File: config.mk
export PLATFORM = ihp-sg13g2
export DESIGN_NAME = alu_op_sequencer
export DESIGN_NICKNAME = d
export VERILOG_FILES = /design/src/rtl/alu_op_sequencer.sv
export SDC_FILE = /design/constraint.sdc
export NUM_CORES = 1
export LEC_CHECK = 0
export ABC_CLOCK_PERIOD_IN_PS = 1290
export BUFFER_PORTS_ARGS = -buffer_cell sg13g2_buf_4
export CORE_MARGIN = 20
export CORE_UTILIZATION = 35
export DETAILED_ROUTE_END_ITERATION = 7
export PLACE_DENSITY_LB_ADDON = 0.1
export SETUP_SLACK_MARGIN = 0.2
export SYNTH_ARGS = -nofsm -noshare
export SYNTH_HDL_FRONTEND = slang
export SYNTH_SLANG_ARGS = --single-unit
File: constraint.sdc
create_clock -name clock -period 1.29 [get_ports clock]
set_input_delay 0.258 -clock clock [delete_from_list [all_inputs] [get_ports clock]]
set_output_delay 0.258 -clock clock [all_outputs]
set_load 0.01 [all_outputs]
File: src/rtl/alu_op_sequencer.sv
// ALU control sequencer: decodes ir[31:27] into one-hot ALU strobes, holds them for the
// operation's cycle count, then captures the 64-bit result. Optional macro: ALU_SEQ_PERF_EN.
module alu_op_sequencer #(
  parameter int DATA_W     = 32,
  parameter int MUL_CYCLES = 2,
  parameter int DIV_CYCLES = 4
) (
  input  logic              clock,
  input  logic              clear_n,
  input  logic              start,
  input  logic              inc_req,
  input  logic [DATA_W-1:0] ir,
  input  logic [DATA_W-1:0] alu_hi,
  input  logic [DATA_W-1:0] alu_lo,
  output logic [13:0]       alu_ctl,
  output logic              busy,
  output logic              done,
  output logic              illegal,
  output logic [DATA_W-1:0] z_hi,
  output logic [DATA_W-1:0] z_lo,
  output logic              hi_we,
  output logic              lo_we,
  output logic              z_we
`ifdef ALU_SEQ_PERF_EN
  ,
  output logic [31:0]       op_count
`endif
);

  localparam int CTL_ADD  = 0;
  localparam int CTL_SUB  = 1;
  localparam int CTL_MUL  = 2;
  localparam int CTL_DIV  = 3;
  localparam int CTL_AND  = 4;
  localparam int CTL_OR   = 5;
  localparam int CTL_SHR  = 6;
  localparam int CTL_SHRA = 7;
  localparam int CTL_SHL  = 8;
  localparam int CTL_ROR  = 9;
  localparam int CTL_ROL  = 10;
  localparam int CTL_NEG  = 11;
  localparam int CTL_NOT  = 12;
  localparam int CTL_INC  = 13;

  // Counter is loaded with N-1 so EXEC lasts exactly N cycles.
  localparam logic [3:0] MUL_LOAD = 4'(MUL_CYCLES - 1);
  localparam logic [3:0] DIV_LOAD = 4'(DIV_CYCLES - 1);

  typedef enum logic [1:0] {
    IDLE = 2'd0,
    EXEC = 2'd1,
    DONE = 2'd2
  } state_t;

  state_t              state_reg, state_next;
  logic [13:0]         ctl_reg, ctl_next;
  logic [3:0]          cnt_reg, cnt_next;
  logic                illegal_reg, illegal_next;
  logic [DATA_W-1:0]   z_hi_reg, z_hi_next;
  logic [DATA_W-1:0]   z_lo_reg, z_lo_next;

  logic [4:0]          opcode;
  logic [13:0]         dec_ctl;
  logic [3:0]          dec_load;
  logic                dec_legal;
  logic                exec_active;
  logic                muldiv;
  logic                unused_ir;

  assign opcode    = ir[DATA_W-1 -: 5];
  assign unused_ir = ^ir[DATA_W-6:0];

  always_comb begin
    dec_ctl  = '0;
    dec_load = 4'd0;
    case (opcode)
      5'b00011: dec_ctl[CTL_ADD]  = 1'b1;
      5'b00100: dec_ctl[CTL_SUB]  = 1'b1;
      5'b00101: dec_ctl[CTL_SHR]  = 1'b1;
      5'b00110: dec_ctl[CTL_SHRA] = 1'b1;
      5'b00111: dec_ctl[CTL_SHL]  = 1'b1;
      5'b01000: dec_ctl[CTL_ROR]  = 1'b1;
      5'b01001: dec_ctl[CTL_ROL]  = 1'b1;
      5'b01010: dec_ctl[CTL_AND]  = 1'b1;
      5'b01011: dec_ctl[CTL_OR]   = 1'b1;
      5'b01111: begin
        dec_ctl[CTL_MUL] = 1'b1;
        dec_load         = MUL_LOAD;
      end
      5'b10000: begin
        dec_ctl[CTL_DIV] = 1'b1;
        dec_load         = DIV_LOAD;
      end
      5'b10001: dec_ctl[CTL_NEG]  = 1'b1;
      5'b10010: dec_ctl[CTL_NOT]  = 1'b1;
      default:  dec_ctl = '0;
    endcase
  end

  assign dec_legal = |dec_ctl;

  always_comb begin
    state_next   = state_reg;
    ctl_next     = ctl_reg;
    cnt_next     = cnt_reg;
    illegal_next = illegal_reg;
    z_hi_next    = z_hi_reg;
    z_lo_next    = z_lo_reg;
    case (state_reg)
      IDLE: begin
        if (start) begin
          ctl_next     = dec_ctl;
          cnt_next     = dec_load;
          illegal_next = ~dec_legal;
          state_next   = dec_legal ? EXEC : DONE;
        end else if (inc_req) begin
          ctl_next          = '0;
          ctl_next[CTL_INC] = 1'b1;
          cnt_next          = 4'd0;
          illegal_next      = 1'b0;
          state_next        = EXEC;
        end
      end
      EXEC: begin
        if (cnt_reg == 4'd0) begin
          z_hi_next  = alu_hi;
          z_lo_next  = alu_lo;
          state_next = DONE;
        end else begin
          cnt_next = cnt_reg - 4'd1;
        end
      end
      DONE:    state_next = IDLE;
      default: state_next = IDLE;
    endcase
  end

  always_ff @(posedge clock or negedge clear_n) begin
    if (!clear_n) begin
      state_reg   <= IDLE;
      ctl_reg     <= '0;
      cnt_reg     <= 4'd0;
      illegal_reg <= 1'b0;
      z_hi_reg    <= '0;
      z_lo_reg    <= '0;
    end else begin
      state_reg   <= state_next;
      ctl_reg     <= ctl_next;
      cnt_reg     <= cnt_next;
      illegal_reg <= illegal_next;
      z_hi_reg    <= z_hi_next;
      z_lo_reg    <= z_lo_next;
    end
  end

  // Strobes are gated by state so IDLE/DONE always show zero regardless of ctl_reg.
  assign exec_active = (state_reg == EXEC);
  generate
    for (genvar gi = 0; gi < 14; gi++) begin : g_ctl
      assign alu_ctl[gi] = exec_active & ctl_reg[gi];
    end
  endgenerate

  assign muldiv  = ctl_reg[CTL_MUL] | ctl_reg[CTL_DIV];
  assign busy    = (state_reg != IDLE);
  assign done    = (state_reg == DONE);
  assign illegal = done & illegal_reg;
  assign hi_we   = done & ~illegal_reg & muldiv;
  assign lo_we   = done & ~illegal_reg & muldiv;
  assign z_we    = done & ~illegal_reg & ~muldiv;
  assign z_hi    = z_hi_reg;
  assign z_lo    = z_lo_reg;

`ifdef ALU_SEQ_PERF_EN
  logic [31:0] op_count_reg;

  always_ff @(posedge clock or negedge clear_n) begin
    if (!clear_n) begin
      op_count_reg <= '0;
    end else if (done && !illegal_reg && (op_count_reg != 32'hFFFF_FFFF)) begin
      op_count_reg <= op_count_reg + 32'd1;
    end
  end

  assign op_count = op_count_reg;
`endif

endmodule

; Word-level counts from Yosys, hierarchy flattened
; Cells that the tools add are included.
[word_totals]
regBits = 85
latchBits = 0
ram_bits = 0
mem_bits_ro = 0
output_inout_bits = 84
word_cells = 84
mem_count = 0
[classes]
add_sub_neg = 1
multipliers = 0
n_div = 0
n_lt_le_gt_ge = 0
n_eq_ne = 18
shifts = 0
n_mux = 27
n_bitwise = 22
n_reduce_logical = 10
[ops]
columns = cell, count
row1 = $mux 14, 2
row2 = $eq 5x4->1 const B, 5
row3 = $eq 5x3->1 const B, 4
row4 = $and 1x1->1, 18
row5 = $eq 5x5->1 const B, 3
row6 = $mux 1, 15
row7 = $reduce_or 13->1, 1
row8 = $mux 4, 3
row9 = $mux 2, 4
row10 = $pmux 2 s2, 2
row11 = $pmux 4 s2, 1
row12 = $reduce_and 2->1, 3
row13 = $reduce_bool 2->1, 3
row14 = $eq 5x2->1 const B, 1
row15 = $logic_not 4->1, 1
row16 = $sub 4x1->4 const B, 1
row17 = $ne 3x3->1 const B, 1
row18 = $not 1->1, 3
row19 = $reduce_and 3->1, 1
row20 = $eq 2x1->1 const B, 1
row21 = $eq 2x2->1 const B, 1
row22 = $logic_not 2->1, 1
row23 = $ne 2x1->1 const B, 1
row24 = $ne 2x2->1 const B, 1
row25 = $or 1x1->1, 1

; Longest topological paths before layout
; Gate-level depths: netlist (run 1).
[depth]
word_depth = 6
depth_mapped = 5
depth_no_buf = 4

; Worst setup path after synthesis (run 1)
; No wires, ideal clock.
[synth_timing]
kind = flip-flop to output port
from = register state_reg[0]
to = output alu_ctl[0]
arrival_ns = 0.760
required_ns = 1.032
path_slack_ns = 0.272
path_stages_with_launch = 5
path_cell_list = dfrbpq_1 > nor2b_1 > buf_1 > buf_1 > and2_1
[synth_via]
elab_chain_len = 2
[synth_lines]
columns = item, line
row1 = from (decl), 55  ; state_t state_reg, state_next;
row2 = from (signal assigned), 147  ; state_reg <= state_next;
row3 = $eq 2x1->1, 157  ; assign exec_active = (state_reg == EXEC);
row4 = $and 1x1->1, 160  ; assign alu_ctl[gi] = exec_active & ctl_reg[gi];
row5 = to (decl), 15  ; output logic [13:0] alu_ctl,
; Every way passes these cells.

; Worst setup path after layout (run 1)
[layout_timing]
from = register state_reg[0]
to = output lo_we
[layout_via]
elab_chain_len = 3
[layout_lines]
columns = item, line
row1 = $eq 2x2->1, 166  ; assign done = (state_reg == DONE);
row2 = $and 1x1->1 (2 in series), 169  ; assign lo_we = done & ~illegal_reg & muldiv;
row3 = to (decl), 22  ; output logic lo_we,
; Every way passes these cells.

==> impl_results.md, run 1 <==
* Minimum hold slack at 0.106 ns
* Maximum vdd ir drop at 18.2 mV
* Antenna diodes at 0
* Violations in the final reports: fanout limit, setup timing
* Slowest Stage Delay on Critical Path at 0.18 ns
* Worst setup timing slack at the placement stage at -0.0369 ns
* Portion of total power attributed to combinational logic at 37.3%
* Number of levels the H-tree was split into at 4
* Width of the chip at 175 um
* Max-slew headroom at 91.0%
* Power density normalized to cell area at 1130 mW/mm^2
* Part of the total power dissipated in the clock network at 14.4%
* Most frequent cells in the layout: 153 x sg13g2_buf_4, 83 x sg13g2_dfrbpq_1, 65 x sg13g2_mux2_1
* Crit start category: flop
* Critical Path Sink Type: primary output
* Sw Share at 21.6%
* Time the final worst path needs with I/O delays and setup at 1.30 ns
* Mean routed wirelength per cell at 29.8 um
* Final Max Slew Viols at 0
* Area added between synthesis and finish at 60.0%
* Part of the power in registers at 48.3%
* Final estimated routing congestion in global placement at 0.553
* Setup repair after global routing missed its margin: true
* Critical-path cell with the highest stage delay: sg13g2_dfrbpq_2
* Cell area after synthesis at 0.00635 sq mm
* Most common library cell in the layout ignoring fill and taps: sg13g2_buf_4
* Utilization of the core after routing at 58.8%
* Starting DRC count in detailed routing at 112
* Data required time of the worst path at 1.03 ns
* Number of buffers inserted by hold repair at cts at 0
* Well tap count at 0
* Power Total at 11400 uW
* Share of the yosys chip area belonging to registers at 65.6%
* Gate count of the mapped netlist at 261
* Share of final-layout standard cells stronger than drive strength 1 at 44.6%
* Initial antenna violation count at 0
* Count of port buffers added during placement at 156
* Number of buffers on the longest clock path at 2
* Leftover overflow at the end of global routing at 0
* Post-route worst setup slack at -0.0129 ns
* TritonCTS sink count at 85
* Total internal power at 8960 uW
* Global-route wire length before repair at 22200 um
* Inserted Clock Buffers at 17
* Antenna-violating nets left at 0
* Cell chain of the critical path: buf_1 -> nand2b_2 -> buf_2 -> nor3_2 -> buf_4
* Worst Hold Path Cells at 2
* Detailed-routing iteration count for the pre-antenna-repair pass at 4
* FMAX at 768 MHz
* Largest delay share family, worst path: buffers and inverters
* Run status: complete, but fails checks
* CTS clk-pin slew, worst paths at 0.03 ns
* CP Depth at 5
* HPWL Detailed at 11700 um
* Class of the most critical hold timing path: primary input to flop
* Total wire length after detailed routing at 14800 um
* Warnings from Yosys at 1
* Count of final setup violators at 2
* Crit path arrival time at 1.04 ns
* Worst-margin pin slew at 0.226 ns
* Standard-cell row count at 34
* Switching power at 2470 uW
* Routed via count at 2643
* Vertical die dimension at 175 um
* Total leakage power at 0.553 uW
* Worst Reg-to-Reg Cells at 8
* Number of max-fanout violations in the final report at 1
* Vias per cell at 5.33
* Top Ports at 184
* Number of synthesized register bits at 85
* Critical setup path kind: flop to primary output
* Fin crit share at 101%
* Die outline area at 0.0305 sq mm
* Crit Path Max Fanout at 2
* Initial Util at 36.8%
* Post-Layout Inst Area at 0.0102 sq mm
* Clock Latency Late Sink at 0.33 ns
* Post-synthesis average cell area at 24.3 sq um
* Count of unique library cells instantiated by Yosys at 22
* Total core area at 0.0173 sq mm
* Max-capacitance violation count at 0
* Clock root cell: sg13g2_buf_4
* Pin count of the biggest net entering global routing at 17
* Placed standard-cell area at 0.00884 sq mm
* Net count, final at 587
* Gr usage total at 6.59%
* Vias in the first global route at 2998
* Syn nets at 361
* Hold Vio Cnt, Final at 0
* Buffers & Inverters on Critical Path at 3
* Post-Route Skew at 0.00741 ns
* Number of design rule violations left after detail routing at 0
* CTS tree: done
layout make-up:
type | count | area, sq um
clock buffer | 17 | 392
sequential | 85 | 4170
timing repair buffer | 219 | 3440
multi-input combinational | 159 | 2060
fill | 849 | 7120
clock inverter | 11 | 59.9
inverter | 5 | 30.8
layer usage:
| layer | vias up | track usage, % | routed length [um] |
|---|---|---|---|
| Metal5 | - | 0 | 0 |
| Metal4 | 0 | 0 | 84 |
| Metal3 | 16 | 10.7 | 6680 |
| Metal2 | 1179 | 16.3 | 8010 |
| Metal1 | 1448 | - | - |
power groups by stage:
stage | Clock [uW] | Sequential (uW) | Combinational, uW
5_1_grt | 1800 | 5620 | 4570
3_3_place_gp | 0 | 5540 | 3380
2_1_floorplan | 0 | 5670 | 1370
3_5_place_dp | 0 | 5570 | 3370
6_report | 1650 | 5520 | 4260
4_1_cts | 1700 | 5540 | 3980
cell usage after synthesis:
cell | count | area [sq um]
sg13g2_nand3_1 | 3 | 27.2
sg13g2_inv_1 | 5 | 27.2
sg13g2_xor2_1 | 1 | 14.5
sg13g2_or2_1 | 2 | 18.1
sg13g2_nand2_1 | 17 | 123
sg13g2_nor2_2 | 1 | 10.9
sg13g2_nor2b_1 | 4 | 36.3
sg13g2_buf_2 | 1 | 9.07
sg13g2_nor3_1 | 1 | 9.07
sg13g2_and2_1 | 17 | 154
sg13g2_nand2b_1 | 6 | 54.4
sg13g2_nor4_1 | 1 | 10.9
sg13g2_dfrbpq_1 | 85 | 4160
sg13g2_o21ai_1 | 19 | 172
sg13g2_a221oi_1 | 4 | 58.1
sg13g2_mux2_1 | 65 | 1180
sg13g2_or4_1 | 2 | 29.0
sg13g2_buf_1 | 6 | 43.5
sg13g2_buf_4 | 5 | 72.6
sg13g2_a21oi_1 | 4 | 36.3
sg13g2_nor2_1 | 9 | 65.3
sg13g2_nand4_1 | 3 | 32.7
worst paths after layout:
check / startpoint / end / slack, ns
setup / recovery: state_reg[0]$_DFFE_PN0P_ / lo_we / -0.01
max in group asynchronous: clear_n / z_hi[15]$_DFFE_PN0P_ / 0.57
hold / removal: start / ctl_reg[13]$_DFFE_PN0P_ / 0.11
min in group asynchronous: clear_n / ctl_reg[10]$_DFFE_PN0P_ / 0.27
hold reg to reg: ctl_reg[5]$_DFFE_PN0P_ / ctl_reg[5]$_DFFE_PN0P_ / 0.29
setup reg to reg: state_reg[0]$_DFFE_PN0P_ / z_hi[26]$_DFFE_PN0P_ / 0.09
through the flow:
stage               std cells  setup TNS [ns]
floorplan                 261               0
global placement          447          -0.290
detailed placement        448          -0.593
CTS                       489         -0.0573
global route              496          -0.837
finish                    496         -0.0257
kinds of logic after synthesis:
group,synth area share (%)
DFF,65.6
xor gates and xnor gates,0.229
buffers and inverters,2.40
AOI/OAI and AO/OA,4.20
and+or+nand+nor,9.00
muxes,18.6
repair_timing:
action,in CTS,in global routing
endpoints found under the setup margin,85,101
setup buffers,13,7
endpoints found under the hold margin,0,0
gates resized for setup,58,26
pin swaps,3,2
Power figures use the tool's default switching activity.
==> run 2: changes to the inputs <==
Settings changed: ABC_CLOCK_PERIOD_IN_PS 1290 to 1600, CTS_BUF_LIST set to sg13g2_buf_4, PLACE_DENSITY set to 0.63, PLACE_DENSITY_LB_ADDON 0.1 to not set.
Clock period 1.29 ns to 1.6 ns, I/O delays scaled along.
==> impl_results.md, run 2 (synthesized netlist as in run 1, its figures left out) <==
* Max-capacitance violation count at 0 (unchanged)
* CTS clk-pin slew, worst paths at 0.05 ns (was 0.03 ns)
* Run status: complete, but fails checks (unchanged)
* Count of port buffers added during placement at 156 (unchanged)
* Total core area at 0.0173 sq mm (unchanged)
* Initial Util at 36.8% (unchanged)
* Vias in the first global route at 2915 (was 2998)
* HPWL Detailed at 12100 um (was 11700 um)
* Maximum vdd ir drop at 8.03 mV (was 18.2 mV)
* Fin crit share at 83.5%
* Most frequent cells in the layout: 175 x sg13g2_buf_4, 84 x sg13g2_dfrbpq_1, 65 x sg13g2_mux2_1 (was 153 x sg13g2_buf_4, 83 x sg13g2_dfrbpq_1, 65 x sg13g2_mux2_1)
* Power density normalized to cell area at 882 mW/mm^2 (was 1130 mW/mm^2)
* Global-route wire length before repair at 21500 um (was 22200 um)
* Max-slew headroom at 87.8% (was 91.0%)
* Post-Route Skew at 0.00552 ns (was 0.00741 ns)
* Data required time of the worst path at 1.28 ns (was 1.03 ns)
* FF-to-FF Start: cnt_reg[0]$_DFFE_PN0P_ (was state_reg[0]$_DFFE_PN0P_)
* Width of the chip at 175 um (unchanged)
* Number of design rule violations left after detail routing at 0 (unchanged)
* Standard-cell row count at 34 (unchanged)
* TritonCTS sink count at 85 (unchanged)
* Hold Vio Cnt, Final at 0 (unchanged)
* Power Total at 8120 uW (was 11400 uW)
* Critical path startpoint: state_reg[0]$_DFFE_PN0P_ (unchanged)
* Routed via count at 2596 (was 2643)
* Worst Reg-to-Reg Cells at 5 (was 8)
* CTS tree: done (unchanged)
* Setup repair after global routing missed its margin: true (unchanged)
* Top Ports at 184 (unchanged)
* Share of final-layout standard cells stronger than drive strength 1 at 40.0% (was 44.6%)
* Pin count of the biggest net entering global routing at 17 (unchanged)
* Area added between synthesis and finish at 45.0% (was 60.0%)
* Total leakage power at 0.588 uW (was 0.553 uW)
* Total wire length after detailed routing at 14600 um (was 14800 um)
* Non-Filler Instances at 472 (was 496)
* Mean routed wirelength per cell at 30.9 um (was 29.8 um)
* Setup Total Neg Slack at 0 ns (was -0.0257 ns)
* Die outline area at 0.0305 sq mm (unchanged)
* Antenna-violating nets left at 0 (unchanged)
* Violations in the final reports: fanout limit (was fanout limit, setup timing)
* Time the final worst path needs with I/O delays and setup at 1.34 ns
* Vertical die dimension at 175 um (unchanged)
* Number of max-fanout violations in the final report at 1 (unchanged)
* Number of placed cells counting well taps at 440 (was 448)
* Antenna diodes at 0 (unchanged)
* Detailed-routing iteration count for the pre-antenna-repair pass at 4 (unchanged)
* FMAX at 749 MHz
* Clock Latency Late Sink at 0.29 ns (was 0.33 ns)
* Inserted Clock Buffers at 17 (unchanged)
* Critical setup path kind: flop to primary output (unchanged)
* Min-delay src: start (unchanged)
* Class of the most critical hold timing path: primary input to flop (unchanged)
* Worst reg2reg setup slack at 0.32 ns (was 0.09 ns)
* Vias per cell at 5.50 (was 5.33)
* Count of final setup violators at 0 (was 2)
* Initial antenna violation count at 0 (unchanged)
* Net count, final at 563 (was 587)
* Critical Path Sink Type: primary output (unchanged)
* Well tap count at 0 (unchanged)
* Starting DRC count in detailed routing at 82 (was 112)
* Final Max Slew Viols at 0 (unchanged)
* Final estimated routing congestion in global placement at 0.598 (was 0.553)
* Worst-margin pin slew at 0.306 ns (was 0.226 ns)
* Most common library cell in the layout ignoring fill and taps: sg13g2_buf_4 (unchanged)
* Critical path destination: alu_ctl[6] (was lo_we)
* Number of levels the H-tree was split into at 4 (unchanged)
* Fill cell count at 911 (was 849)
* Leftover overflow at the end of global routing at 0 (unchanged)
* Utilization of the core after routing at 53.3% (was 58.8%)
* Number of buffers on the longest clock path at 2 (unchanged)
* Worst Hold Path Cells at 2 (unchanged)
* Endpoint of the worst-slack reg-to-reg timing path: z_lo[7]$_DFFE_PN0P_ (was z_hi[26]$_DFFE_PN0P_)
* Crit path arrival time at 1.02 ns (was 1.04 ns)
* Crit Path Max Fanout at 8 (was 2)
* Gr usage total at 6.43% (was 6.59%)
* Crit start category: flop (unchanged)
* Clock root cell: sg13g2_buf_4 (unchanged)
-- run 2: what timing repair did --
action / CTS / global route
hold buffers: 0 / 0
gates resized for setup: 8 / 7
setup buffers: 3 / 1
setup endpoints to repair: 11 / 12
-- run 2: routing by layer --
| layer | global-route usage [%] | up-vias | wire length [um] |
|---|---|---|---|
| Metal2 | 14.4 | 1182 | 7080 |
| Metal4 | 0 | 0 | 44 |
| Metal3 | 11.6 | 16 | 7460 |
| Metal5 | 0 | - | 0 |
| Metal1 | - | 1398 | - |
-- run 2: critical path, stage by stage (launching register included) --
cell and delay [ns]:
sg13g2_dfrbpq_2 0.19, sg13g2_nor2b_2 0.11, sg13g2_buf_2 0.10, sg13g2_buf_8 0.08, sg13g2_buf_16 0.07, sg13g2_and2_1 0.10
sg13g2_buf_8 0.08
-- run 2: layout make-up --
type | count | area (sq um) | share of cell area (%)
multi-input combinational | 159 | 2040 | 22.2
sequential | 85 | 4170 | 45.3
inverter | 5 | 27.2 | 0.296
clock buffer | 17 | 247 | 2.68
clock inverter | 11 | 59.9 | 0.651
timing repair buffer | 195 | 2660 | 28.9
-- run 2: worst min path at each step --
stage / slack, ns / endpoint
2_1_floorplan: 0.26 / ctl_reg[13]$_DFFE_PN0P_
3_3_place_gp: 0.27 / ctl_reg[12]$_DFFE_PN0P_
3_5_place_dp: 0.28 / ctl_reg[12]$_DFFE_PN0P_
4_1_cts: 0.19 / ctl_reg[13]$_DFFE_PN0P_
5_1_grt: 0.17 / z_lo[27]$_DFFE_PN0P_
6_report: 0.21 / ctl_reg[13]$_DFFE_PN0P_
-- run 2: through the flow --
stage	hold slack, ns	area [sq um]	setup slack (ns)
after floorplan	0.260	6350	0.520
after global placement	0.274	8770	0.255
after detailed placement	0.276	8770	0.223
after CTS	0.194	9130	0.225
after global routing	0.174	9200	0.183
final	0.207	9200	0.264
-- run 2: where the power goes --
| group | internal, uW | switching (uW) | total, uW |
|---|---|---|---|
| Combinational | 1760 | 1040 | 2800 |
| Clock | 408 | 478 | 887 |
| Sequential | 4120 | 314 | 4440 |
==> run 3: changes to the inputs <==
Settings changed: ABC_AREA set to 1, ABC_CLOCK_PERIOD_IN_PS 1600 to 1300.
Clock period 1.6 ns to 1.3 ns, I/O delays scaled along.
==> impl_results.md, run 3 <==
* Net count, final at 605 (was 563)
* Total core area at 0.0180 sq mm (was 0.0173 sq mm)
* Count of unique library cells instantiated by Yosys at 21 (was 22)
* Crit path arrival time at 0.91 ns (was 1.02 ns)
* Gate count of the mapped netlist at 293 (was 261)
* Run status: complete, but fails checks (unchanged)
* Post-synth top area cell: sg13g2_dfrbpq_1 (unchanged)
* Setup Total Neg Slack at 0 ns (unchanged)
* Main synth FF type: sg13g2_dfrbpq_1 (unchanged)
* Metal4 wire len at 61 um (was 44 um)
* Gr usage total at 6.37% (was 6.43%)
* Global-route wire length before repair at 22100 um (was 21500 um)
* Worst-margin pin slew at 0.247 ns (was 0.306 ns)
* Combined area of the multi-input logic cells at 0.00212 sq mm (was 0.00204 sq mm)
* Total wire length after detailed routing at 15000 um (was 14600 um)
* Clock root cell: sg13g2_buf_4 (unchanged)
* Sw Share at 23.3% (was 22.5%)
* Routed via count at 2730 (was 2596)
* Setup repair after global routing missed its margin: true (unchanged)
* Max-slew headroom at 90.1% (was 87.8%)
* Well tap count at 0 (unchanged)
* Post-route worst setup slack at 0.132 ns (was 0.264 ns)
* HPWL Detailed at 12100 um (about the same)
* Most common library cell in the layout ignoring fill and taps: sg13g2_buf_4 (unchanged)
* Clock Latency Late Sink at 0.28 ns (was 0.29 ns)
* Initial antenna violation count at 0 (unchanged)
* Cell area after synthesis at 0.00655 sq mm (was 0.00635 sq mm)
* Width of the chip at 177 um (was 175 um)
* Fin crit share at 89.8%
* Critical Path Sink Type: primary output (unchanged)
* Part of the power in registers at 51.1% (was 54.6%)
* Minimum hold slack at 0.166 ns (was 0.207 ns)
* Max-capacitance violation count at 0 (unchanged)
* Standard-cell row count at 35 (was 34)
* Pin count of the biggest net entering global routing at 17 (unchanged)
* CTS tree: done (unchanged)
* Final Max Slew Viols at 0 (unchanged)
* Post-synthesis average cell area at 22.3 sq um (was 24.3 sq um)
* Fraction of the mapped netlist area in simple logic gates at 10.2% (was 9.00%)
* Critical setup path kind: flop to primary output (unchanged)
* Leftover overflow at the end of global routing at 0 (unchanged)
* Most frequent cell after synthesis: sg13g2_dfrbpq_1 (unchanged)
* Antenna diodes at 0 (unchanged)
* Class of the most critical hold timing path: primary input to flop (unchanged)
* Dominant combinational cell family by area after synthesis: multiplexers (unchanged)
* Crit start category: flop (unchanged)
* Xor and xnor fraction of the mapped netlist area at 0.222% (was 0.229%)
* Synthesized-area fraction occupied by ao, oa, aoi and oai cells at 3.27% (was 4.20%)
* Power density normalized to cell area at 1100 mW/mm^2 (was 882 mW/mm^2)
* Routed Metal2 length at 7860 um (was 7080 um)
* Warnings from Yosys at 1 (unchanged)
* Number of max-fanout violations in the final report at 1 (unchanged)
* Crit Path Max Fanout at 8 (unchanged)
* Total internal power at 8300 uW (was 6290 uW)
* Antenna-violating nets left at 0 (unchanged)
* Inserted Clock Buffers at 17 (unchanged)
* Share of final-layout standard cells stronger than drive strength 1 at 43.2% (was 40.0%)
* Number of design rule violations left after detail routing at 0 (unchanged)
* Detailed-routing iteration count for the pre-antenna-repair pass at 4 (unchanged)
* Area added between synthesis and finish at 49.6% (was 45.0%)
* Synth top cells by count: 85 x sg13g2_dfrbpq_1, 64 x sg13g2_mux2_1, 35 x sg13g2_nand2_1 (was 85 x sg13g2_dfrbpq_1, 65 x sg13g2_mux2_1, 19 x sg13g2_o21ai_1)
* Fill cell count at 962 (was 911)
* Amount of wire on Metal3 after detailed routing at 7100 um (was 7460 um)
* Data required time of the worst path at 1.04 ns (was 1.28 ns)
* Count of port buffers added during placement at 156 (unchanged)
* Total leakage power at 0.606 uW (was 0.588 uW)
* Final estimated routing congestion in global placement at 0.572 (was 0.598)
* Part of the total power dissipated in the clock network at 10.3% (was 10.9%)
* FMAX at 856 MHz
* Initial Util at 36.3% (was 36.8%)
* Multiplexer fraction of the synthesized cell area at 17.7% (was 18.6%)
* Most frequent cells in the layout: 167 x sg13g2_buf_4, 80 x sg13g2_dfrbpq_1, 64 x sg13g2_mux2_1 (was 175 x sg13g2_buf_4, 84 x sg13g2_dfrbpq_1, 65 x sg13g2_mux2_1)
* Area taken by flip-flops and latches at 0.00417 sq mm (about the same)
* Count of final setup violators at 0 (unchanged)
* Number of levels the H-tree was split into at 4 (unchanged)
* Vertical die dimension at 177 um (was 175 um)
* Number of synthesized register bits at 85 (unchanged)
* Die outline area at 0.0312 sq mm (was 0.0305 sq mm)
* TritonCTS sink count at 85 (unchanged)
* Number of buffers on the longest clock path at 2 (unchanged)
* Vias in the first global route at 3024 (was 2915)
* Switching power at 2520 uW (was 1830 uW)
* Vias per cell at 5.31 (was 5.50)
* Top Ports at 184 (unchanged)
* Share of the yosys chip area belonging to registers at 63.6% (was 65.6%)
* CTS clk-pin slew, worst paths at 0.05 ns (about the same)
* Top cells by area in the synthesized netlist: sg13g2_dfrbpq_1 64%, sg13g2_mux2_1 18%, sg13g2_nand2_1 3.9% (was sg13g2_dfrbpq_1 66%, sg13g2_mux2_1 19%, sg13g2_o21ai_1 2.7%)
* Starting DRC count in detailed routing at 72 (was 82)
* Mean routed wirelength per cell at 29.2 um (was 30.9 um)
* Time the final worst path needs with I/O delays and setup at 1.17 ns
* Post-Route Skew at 0.00732 ns (was 0.00552 ns)
* Top-area cell type share of the netlist area at 63.6% (was 65.6%)
* Hold Vio Cnt, Final at 0 (unchanged)
* Syn nets at 393 (was 361)
* Worst setup timing slack at the placement stage at 0.0704 ns (was 0.223 ns)
* Maximum vdd ir drop at 7.29 mV (was 8.03 mV)
* Violations in the final reports: fanout limit (unchanged)
* Number of buffers inserted by hold repair at cts at 0 (unchanged)
* Portion of total power attributed to combinational logic at 38.6% (was 34.5%)
-- run 3: worst paths after layout --
path                                          startpoint                endpoint  slack [ns]  cells after the start
worst min register to register    cnt_reg[3]$_DFFE_PN0P_  cnt_reg[3]$_DFFE_PN0P_        0.29                      2
max in group asynchronous                        clear_n    z_hi[28]$_DFFE_PN0P_        0.54                      4
min in group asynchronous                        clear_n    z_hi[20]$_DFFE_PN0P_        0.20                      1
worst max register to register    cnt_reg[2]$_DFFE_PN0P_    z_lo[26]$_DFFE_PN0P_        0.22                      7
worst max-delay path            state_reg[1]$_DFFE_PN0P_              alu_ctl[1]        0.13                      6
worst min-delay path                          alu_hi[11]    z_hi[11]$_DFFE_PN0P_        0.17                      2
-- run 3: worst max-delay path, cell delays in order, from the launching register on --
cell,delay (ns)
sg13g2_dfrbpq_2,0.20
sg13g2_inv_4,0.03
sg13g2_nand2_2,0.07
sg13g2_buf_8,0.10
sg13g2_buf_16,0.08
sg13g2_nor2_2,0.05
sg13g2_buf_4,0.10
-- run 3: cells by family after synthesis --
group                  Yosys count
flip-flops                      85
XOR/XNOR                         1
AO/OA/AOI/OAI                   23
multiplexers                    64
AND/OR/NAND/NOR                 83
buffers and inverters           37
-- run 3: final cells by class --
cell class                 count  area share [%]
timing repair buffer         203            31.0
multi-input combinational    171            21.7
sequential                    85            42.6
clock inverter                11           0.611
inverter                      27            1.56
clock buffer                  17            2.52
-- run 3: power groups by stage --
stage	combinational (uW)	clock (uW)	sequential, uW
finish	4180	1110	5530
global route	4470	1260	5620
CTS	3900	1150	5540
detailed placement	3650	0	5570
global placement	3640	0	5540
floorplan	1650	0	5680
-- run 3: layer usage --
| metal | share of wire [%] | vias up | track usage (%) |
|---|---|---|---|
| Metal1 | - | 1475 | - |
| Metal2 | 52 | 1239 | 15.0 |
| Metal3 | 47 | 16 | 10.9 |
| Metal4 | 0.41 | 0 | 0 |
| Metal5 | 0 | - | 0 |
-- run 3: per-stage QoR --
| step | cells | utilization [%] | instance area [sq um] | power (uW) |
|---|---|---|---|---|
| floorplan | 293 | - | 6550 | 7320 |
| global placement | 465 | 49.6 | 8940 | 9180 |
| detailed placement | 466 | 49.6 | 8950 | 9220 |
| CTS | 502 | 52.7 | 9500 | 10600 |
| global route | 514 | 54.3 | 9790 | 11300 |
| finish | 514 | 54.3 | 9790 | 10800 |
-- run 3: what timing repair did --
item | CTS | global route
setup buffers | 8 | 12
setup endpoints to repair | 80 | 76
gates resized for setup | 31 | 20
pin swaps | 4 | 5
